### src/rtl/busca_instrucao.sv
// busca_instrucao: MIPS instruction-fetch stage holding the PC, fetching over req/ack and selecting the next PC on retire
module busca_instrucao #(
    parameter logic [31:0] RESET_PC = 32'h0000_0000,
    parameter int          CNT_W    = 32
) (
    input  logic             clk,
    input  logic             rst,
    output logic             imem_req,
    output logic [31:0]      imem_addr,
    input  logic             imem_ack,
    input  logic [31:0]      imem_rdata,
    output logic [31:0]      instr,
    output logic             instr_valid,
    output logic [5:0]       OP,
    output logic [5:0]       Funct,
    output logic [31:0]      pc,
    output logic [31:0]      pc_plus4,
    input  logic             retire,
    input  logic             Branch,
    input  logic             Zero,
    input  logic             Jump,
    output logic [CNT_W-1:0] retired_count
);
    typedef enum logic [1:0] {IDLE, REQ, EXEC} state_t;

    state_t           state_q;
    logic [31:0]      pc_q;
    logic [31:0]      instr_q;
    logic             instr_valid_q;
    logic             imem_req_q;
    logic [CNT_W-1:0] retired_count_q;
    logic [31:0]      next_pc_d;
    logic [31:0]      br_off;

    assign pc_plus4      = pc_q + 32'd4;
    assign br_off        = {{14{instr_q[15]}}, instr_q[15:0], 2'b00};
    assign pc            = pc_q;
    assign imem_addr     = pc_q;
    assign imem_req      = imem_req_q;
    assign instr         = instr_q;
    assign instr_valid   = instr_valid_q;
    assign OP            = instr_q[31:26];
    assign Funct         = instr_q[5:0];
    assign retired_count = retired_count_q;

    // Jump outranks a taken branch; an untaken branch falls through to pc+4
    always_comb begin
        next_pc_d = Jump            ? {pc_plus4[31:28], instr_q[25:0], 2'b00} :
                    (Branch & Zero) ? pc_plus4 + br_off : pc_plus4;
    end

    // Fetch FSM: IDLE -> REQ (wait for ack) -> EXEC (wait for retire) -> REQ
    always_ff @(posedge clk) begin
        if (rst) begin
            state_q         <= IDLE;
            pc_q            <= RESET_PC & ~32'd3;
            instr_q         <= '0;
            instr_valid_q   <= 1'b0;
            imem_req_q      <= 1'b0;
            retired_count_q <= '0;
        end else begin
            case (state_q)
                IDLE: begin
                    state_q    <= REQ;
                    imem_req_q <= 1'b1;
                end
                REQ: if (imem_ack) begin
                    instr_q       <= imem_rdata;
                    instr_valid_q <= 1'b1;
                    imem_req_q    <= 1'b0;
                    state_q       <= EXEC;
                end
                EXEC: if (retire) begin
                    pc_q            <= next_pc_d;
                    instr_valid_q   <= 1'b0;
                    retired_count_q <= retired_count_q + {{(CNT_W-1){1'b0}}, 1'b1};
                    imem_req_q      <= 1'b1;
                    state_q         <= REQ;
                end
                default: begin
                    state_q    <= IDLE;
                    imem_req_q <= 1'b0;
                end
            endcase
        end
    end
endmodule

### config.mk
export PLATFORM = asap7
export DESIGN_NAME = busca_instrucao
export DESIGN_NICKNAME = d
export VERILOG_FILES = /design/src/rtl/busca_instrucao.sv
export SDC_FILE = /design/constraint.sdc
export NUM_CORES = 1
export LEC_CHECK = 0
export ABC_AREA = 1
export ABC_CLOCK_PERIOD_IN_PS = 670
export BUFFER_PORTS_ARGS = -buffer_cell BUFx4_ASAP7_75t_R
export CAP_MARGIN = 20
export CORE_MARGIN = 1
export CORE_UTILIZATION = 51
export CORNER = WC
export CTS_CLUSTER_DIAMETER = 15
export CTS_CLUSTER_SIZE = 40
export DETAILED_ROUTE_END_ITERATION = 7
export PLACE_DENSITY_LB_ADDON = 0.3
export SLEW_MARGIN = 15
export SYNTH_ARGS = -nofsm -noshare
export SYNTH_HDL_FRONTEND = slang
export SYNTH_SLANG_ARGS = --single-unit
### constraint.sdc
# times in ps, capacitances in fF
create_clock -name clk -period 670 [get_ports clk]
set_clock_uncertainty 15 [all_clocks]
set_input_delay 134 -clock clk [delete_from_list [all_inputs] [get_ports clk]]
set_output_delay 134 -clock clk [all_outputs]
set_load 0.5 [all_outputs]
==> metrics.txt, run 1 <==
outcome=finished, violations left; failing checks=negative setup slack; Chip Height=about 17 um; global-route usage over all layers=about an eighth; diodes inserted=0; top post-synthesis cells by area=DFFHQNx1, NAND2x1, OAI21x1, OA21x2, AOI21x1; Worst-Skew Late Latency=103 ps; Switch Pwr=97.58 uW; Rel. slew slack=between 20% and 30%; Reg area=28.29 um^2; detailed-route DRC error count=0; Longest Clk Path Bufs=2; DR iter-0 viols=approximately 190; Synth cell types=34; syn_area_per_cell=0.1082 um^2; final worst slack=-42.06 ps; Seq cells post-synth=97; Worst-path clk slew=roughly 55 ps; num ports=213; CTS tree=done; vias in the first global route=between 9,000 and 10,000; Net Sw Frac=29.83%; Worst Tran Pin Value=about 250 ps; mapped cell area=122.0 um^2; GPL Wtd Cong=about 0.61; Synth Instances=1,127; Min-Delay Path Depth=2; PortBufs=just over 200; leading cell types in the layout, fill and taps excluded=BUFx4, INVx1, BUFx2; clock power share=roughly a third; nets=roughly 1,500; hold crit path type=input port to flip-flop; fin crit period=around 700 ps; core box area=roughly 230 um^2; row count=between 50 and 60; # fillers=around 1,200; CTS H-tree depth=3; maximum vdd drop=about 1.3 mV; Tot Pwr=327.1 uW; Wirelength per Cell=~2.1 um; Via density=between 6 and 7; Vias=around 11,000; CP arrival=775 ps; Total Wirelength=3312 um; Synth-to-Final Area Change=34.44%; largest net degree at the start of global routing=just over 60; final count of negative-setup-slack endpoints=29; placed inst area=about 150 um^2; DIE AREA=about 300 um^2; total congestion overflow=0; hold_buf cts=0; commonest non-fill, non-tap cell in the layout=BUFx4; proportion of netlist area held by the largest area contributor=a little under a quarter; power share of the sequential group=~44%; Int Power=approximately 230 uW; Worst Path Required=733 ps; first-pass GRT wire length=slightly below 5000 um; Root Driver=BUFx4; sequential cell area fraction in the yosys report=between 20% and 30%; cell taking the most area after synthesis=DFFHQNx1; drt pass-1 iters=4; worst r2r src=imem_addr[3]; Post-DRT Antenna Nets=0; Worst Hold Launch=imem_rdata[31]; CP max FO=6; RSZ-0062 raised after global routing=true; Setup crit start kind=flip-flop; fmax=between 1 and 1.5 GHz; Crit. End Element=flip-flop; cts bufs inserted=9; crit path launch=imem_addr[3]; Lkg Pwr=2.831 uW; Final Cycle Share=106.3%; CP Class=flip-flop to flip-flop; final hold viol count=0; multi-input logic area=approximately 80 um^2; Logic pwr share=around 24%; max-cap viol count=0; PwrDens=1995 nW/um^2; chip width=17.46 um; Slew Viols, Final=0; synthesis warning total=1; design area=~160 um^2; Util after Layout=70.46%; Initial Util=between 50% and 60%; share of cells above drive strength 1=between 40% and 50%; reg2reg path depth=20; clock sinks=97; Detailed Place HPWL=~2500 um
==> metrics by stage <==
stage | setup WS [ps] | instances | TNS, ps | hold slack (ps)
after detailed placement | -34.11 | 1493 | -376.5 | 73.01
after global placement | -21.10 | 1493 | -169.4 | 72.36
after floorplan | -53.20 | 1132 | -509.1 | 69.27
final | -42.06 | 1575 | -683.9 | 54.29
after global routing | -65.50 | 1575 | -1451 | 46.79
after CTS | -27.95 | 1536 | -289.5 | 52.91
==> power by group through the flow <==
| stage | Sequential [uW] | Combinational [uW] | Clock (uW) |
|---|---|---|---|
| after CTS | 144 | 77.6 | 104 |
| after floorplan | 149 | 50.2 | 0 |
| after global routing | 144 | 83.1 | 108 |
| after detailed placement | 150 | 75.6 | 0 |
| final | 144 | 79.8 | 104 |
| after global placement | 149 | 75.1 | 0 |
==> cell usage after synthesis <==
cell type and count:
AO21x1 43, XNOR2x2 1, OR3x1 6, AO221x1 9, FAx1 2, BUFx2 87
DFFHQNx1 97, NAND2x1 130, INVx1 185, BUFx4f 1, AND2x2 46, NOR2x1 100
AOI22x1 5, MAJx2 1, NOR2x2 6, NAND2x2 13, XOR2x2 30, OR2x2 2
INVx2 4, OA21x2 105, AOI21x1 76, AO32x1 2, AND3x1 44, OAI21x1 93
NAND3x1 11, OAI22x1 1, OA211x2 4, AOI211x1 3, AND4x1 4, OA22x2 2
TIELOx1 1, AND5x1 5, NOR3x1 6, AO22x1 2
==> cell families (layout without fill, tap and decap cells) <==
| kind of cell | Yosys count | count (layout) | synth area share [%] |
|---|---|---|---|
| compound gates | 345 | 345 | 31.29 |
| other cells | 1 | 6 | 0.03586 |
| flops | 97 | 97 | 23.19 |
| fa+ha+maj | 3 | 3 | 0.4423 |
| simple gates | 373 | 373 | 28.85 |
| buf+inv | 277 | 608 | 12.12 |
| xor+xnor | 31 | 31 | 4.077 |
==> per-layer routing <==
layer | routed length (um) | track usage, %
M6 | 0 | 0
M3 | 1616 | 25.80
M2 | 1153 | 28.61
M7 | 0 | 0
M4 | 423 | 4.030
M5 | 119 | 2.784
==> sequential cells by signal, indices dropped and copies added, names as in the netlist <==
signal and flops:
imem_addr 30, imem_req 1, instr 32, instr_valid 1, retired_count 32, state_q 1
==> critical path, cell delays in order, from the launching register on <==
cell,delay (ps)
DFFHQNx1,94
BUFx3,36
NOR2x2,19
NAND2x2,24
NOR2x2,38
BUFx6f,40
NAND2x2,25
INVx3,19
NAND2x2,28
BUFx6f,32
NAND2x2,19
XOR2x2,63
NAND2x2,21
NOR2x1,27
INVx1,19
OAI21x1,31
NOR2x1,35
OAI21x1,32
AND2x2,37
OAI21x1,16
AOI21x1,18
==> path summary, 6_finish.rpt <==
check	to	slack, ps
max reg2reg	imem_addr[25]	-42
min	instr[31]	54
min reg2reg	retired_count[27]	73
max	imem_addr[25]	-42
==> final cells by class <==
type	count	share of cell area [%]
clock inverter	5	0.7114
inverter	189	5.353
tap	112	1.992
sequential	97	17.25
clock buffer	11	1.094
multi-input combinational	752	49.76
timing repair buffer	403	23.68
tie	6	0.1601
==> what timing repair did <==
item / CTS / global route
resized for setup: 74 / 87
pin swaps: 49 / 74
setup buffers: 28 / 41
endpoints found under the setup margin: 35 / 39
No activity file was read; power rests on OpenSTA's default activity.
==> run 2, diff against run 1 <==
--- a/config.mk
+++ b/config.mk
@@ -5,7 +5,6 @@
 export SDC_FILE = /design/constraint.sdc
 export NUM_CORES = 1
 export LEC_CHECK = 0
-export ABC_AREA = 1
 export ABC_CLOCK_PERIOD_IN_PS = 670
 export BUFFER_PORTS_ARGS = -buffer_cell BUFx4_ASAP7_75t_R
 export CAP_MARGIN = 20
@@ -15,6 +14,7 @@
 export CTS_CLUSTER_DIAMETER = 15
 export CTS_CLUSTER_SIZE = 40
 export DETAILED_ROUTE_END_ITERATION = 7
+export HOLD_SLACK_MARGIN = 8.0
 export PLACE_DENSITY_LB_ADDON = 0.3
 export SLEW_MARGIN = 15
 export SYNTH_ARGS = -nofsm -noshare
==> run 2 against run 1 <==
The run still ends with negative setup slack unresolved. Final area grew 2.2%. Wire length grew 0.60%. Clock-buffer cell count shrank 2. Global-route usage grew 0.092 points. Area after synthesis grew 2.1%. Critical endpoint is now imem_addr[27].
==> metrics.txt, run 2 <==
Post-synth top cells=BUFx2, INVx1, DFFHQNx1; drt pass-1 iters=4; # fillers=between 1,000 and 1,500; synthesis warning total=1; first-pass GRT wire length=between 5000 and 6000 um; top post-synthesis cells by area=DFFHQNx1, BUFx2, XNOR2x2, NAND2x1, OA211x2; largest net degree at the start of global routing=45; row count=57; total congestion overflow=0; RSZ-0062 raised after global routing=true; mapped cell area=roughly 120 um^2; hold_buf cts=0; leading cell types in the layout, fill and taps excluded=BUFx2, BUFx4, INVx1; Worst Path Required=735 ps; DR iter-0 viols=282; multi-input logic area=approximately 79 um^2; most instantiated library cell after synthesis=BUFx2; Worst Tran Pin Value=231.3 ps; CTS tree=done; detailed-route DRC error count=0; nets=1,497; Reg area=about 28 um^2; Synth cell types=42; CP arrival=between 900 and 1000 ps; CP Class=flip-flop to flip-flop; vias in the first global route=between 10,000 and 15,000; diodes inserted=0; share of cells above drive strength 1=between 50% and 60%; Slew Viols, Final=0; cts bufs inserted=9; max-cap viol count=0; DIE AREA=around 310 um^2; ys async rst share=0%; fin crit period=934.8 ps; GR Layer Usage M3=26.92%; final hold viol count=0; CTS H-tree depth=3; Seq cells post-synth=between 90 and 100; hold crit path type=input port to flip-flop; clock sinks=97; outcome=finished, violations left; cell taking the most area after synthesis=DFFHQNx1; GR peak layer=M2; Wirelength per Cell=about 2.1 um; CP max stage cell=DFFHQNx1; Total Wirelength=around 3300 um; design area=~170 um^2; M2 Track Usage GR=a little over a quarter; Final Cycle Share=139.5%; M4 Use GR=4.397%; commonest non-fill, non-tap cell in the layout=BUFx2; CP max FO=6; Root Driver=BUFx4; Lkg Pwr=between 2 and 3 uW; failing checks=negative setup slack; Via density=7.280; Post-DRT Antenna Nets=0; global-route usage over all layers=approximately an eighth; Longest Clk Path Bufs=2; maximum vdd drop=~1 mV; Worst-Skew Late Latency=between 100 and 150 ps; Synth Instances=between 1,000 and 1,500; worst r2r src=imem_addr[2]; reg2reg path depth=14; core box area=about 240 um^2; Chip Height=approximately 18 um; Crit. End Element=flip-flop; placed inst area=about 150 um^2; R2R Path End=imem_addr[27]; Vias=around 11,000; final setup TNS=-8333 ps; PortBufs=206; Util after Layout=between 60 and 70%; Detailed Place HPWL=around 2500 um; final worst slack=-264.8 ps; Synth-to-Final Area Change=34.52%; Rel. slew slack=roughly 28%; final count of negative-setup-slack endpoints=60; Min-Delay Path Depth=2; Setup crit start kind=flip-flop; num ports=~210; Min Hold Slack=approximately 64 ps; crit path cell chain=XNOR2x2 > FAx1 > FAx1 > OA211x2 > OR4x1 > OA221x2 > AO211x2 > AO222x2 > AO21x1 > OR5x1 > AO21x1 > OR4x1 > OA211x2 > AOI221x1; max incr delay on CP=100 ps; chip width=around 18 um; ys flop type=DFFHQNx1; fmax=roughly 1.1 GHz; Initial Util=52.02%; Worst-path clk slew=between 50 and 60 ps; GPL Wtd Cong=0.5987; Worst Hold Launch=rst; R2R Setup Slk=-265 ps; proportion of netlist area held by the largest area contributor=a little under a quarter; PwrDens=approximately 1900 nW/um^2; sequential cell area fraction in the yosys report=a little under a quarter; syn_area_per_cell=0.1123 um^2; Hold EP=imem_addr[21]
## run 2: cells by family after synthesis
kind of cell             synth area share [%]
AND/OR/NAND/NOR                         27.74
buffers and inverters                   14.50
AO/OA/AOI/OAI                           24.65
flip-flops                              22.72
XOR/XNOR                                9.719
adder cells (fa/ha/maj)                0.6440
other                                 0.03513
## run 2: worst max-delay path: cells and delay by family, from the launching register on
| family | cells | cell delay [ps] |
|---|---|---|
| fa+ha+maj | 2 | 135 |
| compound gates | 8 | 386 |
| xor+xnor | 1 | 68 |
| flops | 1 | 100 |
| simple gates | 3 | 207 |
## run 2: timing repair
item,CTS,global route
setup buffers,42,36
pin swaps,84,63
cloned,1,0
setup endpoints to repair,63,64
resized for setup,166,46
## run 2: area by class of cell
cell class,count,area share [%]
tie cells,6,0.1567
repair buffers,499,28.30
well taps,114,1.985
clock buffers,9,0.5484
clock inverters,7,1.280
inverters,129,3.647
flip-flops and latches,97,16.90
multi-input cells,714,47.19
## run 2: how the worst max path moves through the flow
stage | start | slack [ps] | to
after global routing | imem_addr[2] | -294 | imem_addr[27]
final | imem_addr[2] | -265 | imem_addr[27]
after global placement | imem_addr[2] | -243 | imem_addr[27]
after CTS | imem_addr[2] | -259 | imem_addr[27]
after floorplan | imem_addr[2] | -298 | imem_addr[27]
after detailed placement | imem_addr[2] | -258 | imem_addr[31]
## run 2: power by group
part | switching, uW | internal (uW) | leakage, uW
Combinational | 36.6 | 47.3 | 2.70
Sequential | 4.45 | 140 | 0.252
Clock | 61.0 | 28.2 | 0.0339
## run 2: stage by stage
step	power (uW)	setup slack, ps	cells
final	320.7	-264.8	1575
after global routing	329.5	-293.8	1575
after CTS	319.8	-258.8	1547
after detailed placement	232.7	-257.7	1489
after global placement	232.2	-243.2	1489
after floorplan	208.8	-298.3	1114
## run 2: layer usage
layer,wire length (um),share of wire [%]
M6,2,0.060
M5,123,3.7
M2,1118,34
M7,0,0
M3,1660,50
M4,427,13
==> run 3, diff against run 2 <==
--- a/config.mk
+++ b/config.mk
@@ -5,11 +5,11 @@
 export SDC_FILE = /design/constraint.sdc
 export NUM_CORES = 1
 export LEC_CHECK = 0
-export ABC_CLOCK_PERIOD_IN_PS = 670
+export ABC_CLOCK_PERIOD_IN_PS = 1070
 export BUFFER_PORTS_ARGS = -buffer_cell BUFx4_ASAP7_75t_R
 export CAP_MARGIN = 20
 export CORE_MARGIN = 1
-export CORE_UTILIZATION = 51
+export CORE_UTILIZATION = 57
 export CORNER = WC
 export CTS_CLUSTER_DIAMETER = 15
 export CTS_CLUSTER_SIZE = 40
==> constraint.sdc (replaced) <==
# times in ps, capacitances in fF
create_clock -name clk -period 1070 [get_ports clk]
set_clock_uncertainty 15 [all_clocks]
set_input_delay 214 -clock clk [delete_from_list [all_inputs] [get_ports clk]]
set_output_delay 214 -clock clk [all_outputs]
set_load 0.5 [all_outputs]
==> run 3 against run 2 <==
Final cell count down 18%. Die area decreased by 9.4%. Via count fell by 12%. The run now ends clean. First-iteration DRC count shrank 7.1%. Power fell by 39%. Largest power group unchanged. Core utilization down 4.6 points. Clock-buffer cell count is the same.
==> metrics.txt, run 3 (synthesis results as in run 2) <==
outcome=complete, no violations; Worst-Skew Late Latency=between 100 and 150 ps; share of cells above drive strength 1=43.10%; Worst Tran Pin Value=~250 ps; vias in the first global route=approximately 9,200; first-pass GRT wire length=between 4000 and 5000 um; Lkg Pwr=2.236 uW; Worst Path Required=roughly 840 ps; row count=54; maximum vdd drop=0.6322 mV; crit path launch=imem_addr[3]; Vias=about 10,000; CP max FO=12; CP arrival=820 ps; CTS tree=done; Rel. slew slack=22.23%; Post-DRT Antenna Nets=0; PwrDens=about 1400 nW/um^2; Root Driver=BUFx4; num ports=between 200 and 250; CP Class=flip-flop to output port; max incr delay on CP=approximately 110 ps; Finished Layout Cells=1,289; Detailed Place HPWL=around 2200 um; chip width=around 17 um; final count of negative-setup-slack endpoints=0; drt pass-1 iters=4; Crit. End Element=output port; Wirelength per Cell=roughly 2.3 um; Initial Util=~58%; Reg area=about 28 um^2; Longest Clk Path Bufs=2; CP max stage cell=OR5x2; Chip Height=about 17 um; max-cap viol count=0; Min Hold Slack=approximately 88 ps; Worst-path clk slew=approximately 57 ps; hold crit path type=flip-flop to flip-flop; core box area=approximately 210 um^2; Final Cycle Share=a little over nine tenths; Synth-to-Final Area Change=12.93%; commonest non-fill, non-tap cell in the layout=BUFx4; Worst Hold Launch=retired_count[4]; GPL Wtd Cong=0.6184; clock sinks=between 90 and 100; final hold viol count=0; fmax=roughly 0.95 GHz; Slew Viols, Final=0; placed insts=~1,300; DIE AREA=281.5 um^2; leading cell types in the layout, fill and taps excluded=BUFx4, INVx1, DFFHQNx1; cts bufs inserted=9; Setup crit start kind=flip-flop; worst r2r src=imem_addr[2]; Via density=7.818; total congestion overflow=0; diodes inserted=0; multi-input logic area=between 70 and 80 um^2; DR iter-0 viols=approximately 260; fin crit period=1049 ps; CTS H-tree depth=3; Total Wirelength=between 2000 and 3000 um; largest net degree at the start of global routing=55; detailed-route DRC error count=0; global-route usage over all layers=around 13%; PortBufs=between 200 and 250; # fillers=about 1,200; crit path cell chain=BUFx2 > OR5x2 > OR3x1 > OR5x1 > OR4x2 > NOR2x1 > XNOR2x2 > BUFx4; nets=roughly 1,200; Post-CTS Setup Bufs=0
==> run 3: cell type report <==
| type | count | share of cell area (%) |
|---|---|---|
| timing repair buffer | 219 | 15.64 |
| multi-input combinational | 714 | 55.64 |
| clock buffer | 9 | 0.6533 |
| inverter | 129 | 4.075 |
| tie | 6 | 0.1866 |
| clock inverter | 7 | 1.441 |
| sequential | 97 | 20.13 |
| tap | 108 | 2.240 |
==> run 3: layer usage <==
| layer | wire [um] | global-route usage (%) |
|---|---|---|
| M5 | 99 | 2.823 |
| M4 | 387 | 4.561 |
| M3 | 1434 | 25.18 |
| M6 | 0 | 0 |
| M2 | 1059 | 28.34 |
| M7 | 0 | 0 |
==> run 3: critical path: cells and delay by family (launching register included) <==
| family | cells | cell delay (ps) |
|---|---|---|
| XOR/XNOR | 1 | 77 |
| buffers and inverters | 2 | 102 |
| flip-flops | 1 | 93 |
| AND/OR/NAND/NOR | 5 | 440 |
==> run 3: timing repair <==
item	CTS	global route
hold buffers	0	0
resized for setup	1	3
setup endpoints to repair	1	5
==> run 3: metrics by stage <==
step | worst slack [ps] | utilization (%) | area (um^2) | TNS (ps) | total power (uW)
3_3_place_gp | 59.87 | 64.00 | 137.6 | 0 | 141.0
5_1_grt | -0.2265 | 65.42 | 140.6 | -0.3980 | 199.9
2_1_floorplan | 61.69 | - | 124.7 | 0 | 131.3
6_report | 20.59 | 65.42 | 140.6 | 0 | 194.4
3_5_place_dp | 52.90 | 64.00 | 137.6 | 0 | 141.3
4_1_cts | 9.189 | 65.38 | 140.5 | 0 | 194.8
==> run 3: power breakdown <==
group          switching, uW  leakage [uW]  internal, uW
Combinational           18.5          1.95          24.3
Clock                   38.5        0.0346          17.9
Sequential              5.19         0.252          87.8
==> run 3: final timing paths <==
path	to	slack [ps]	cells past startpoint
worst min-delay path	retired_count[5]	88	2
worst max register to register	imem_addr[27]	46	15
worst max-delay path	pc_plus4[24]	21	8
worst min register to register	retired_count[5]	88	2
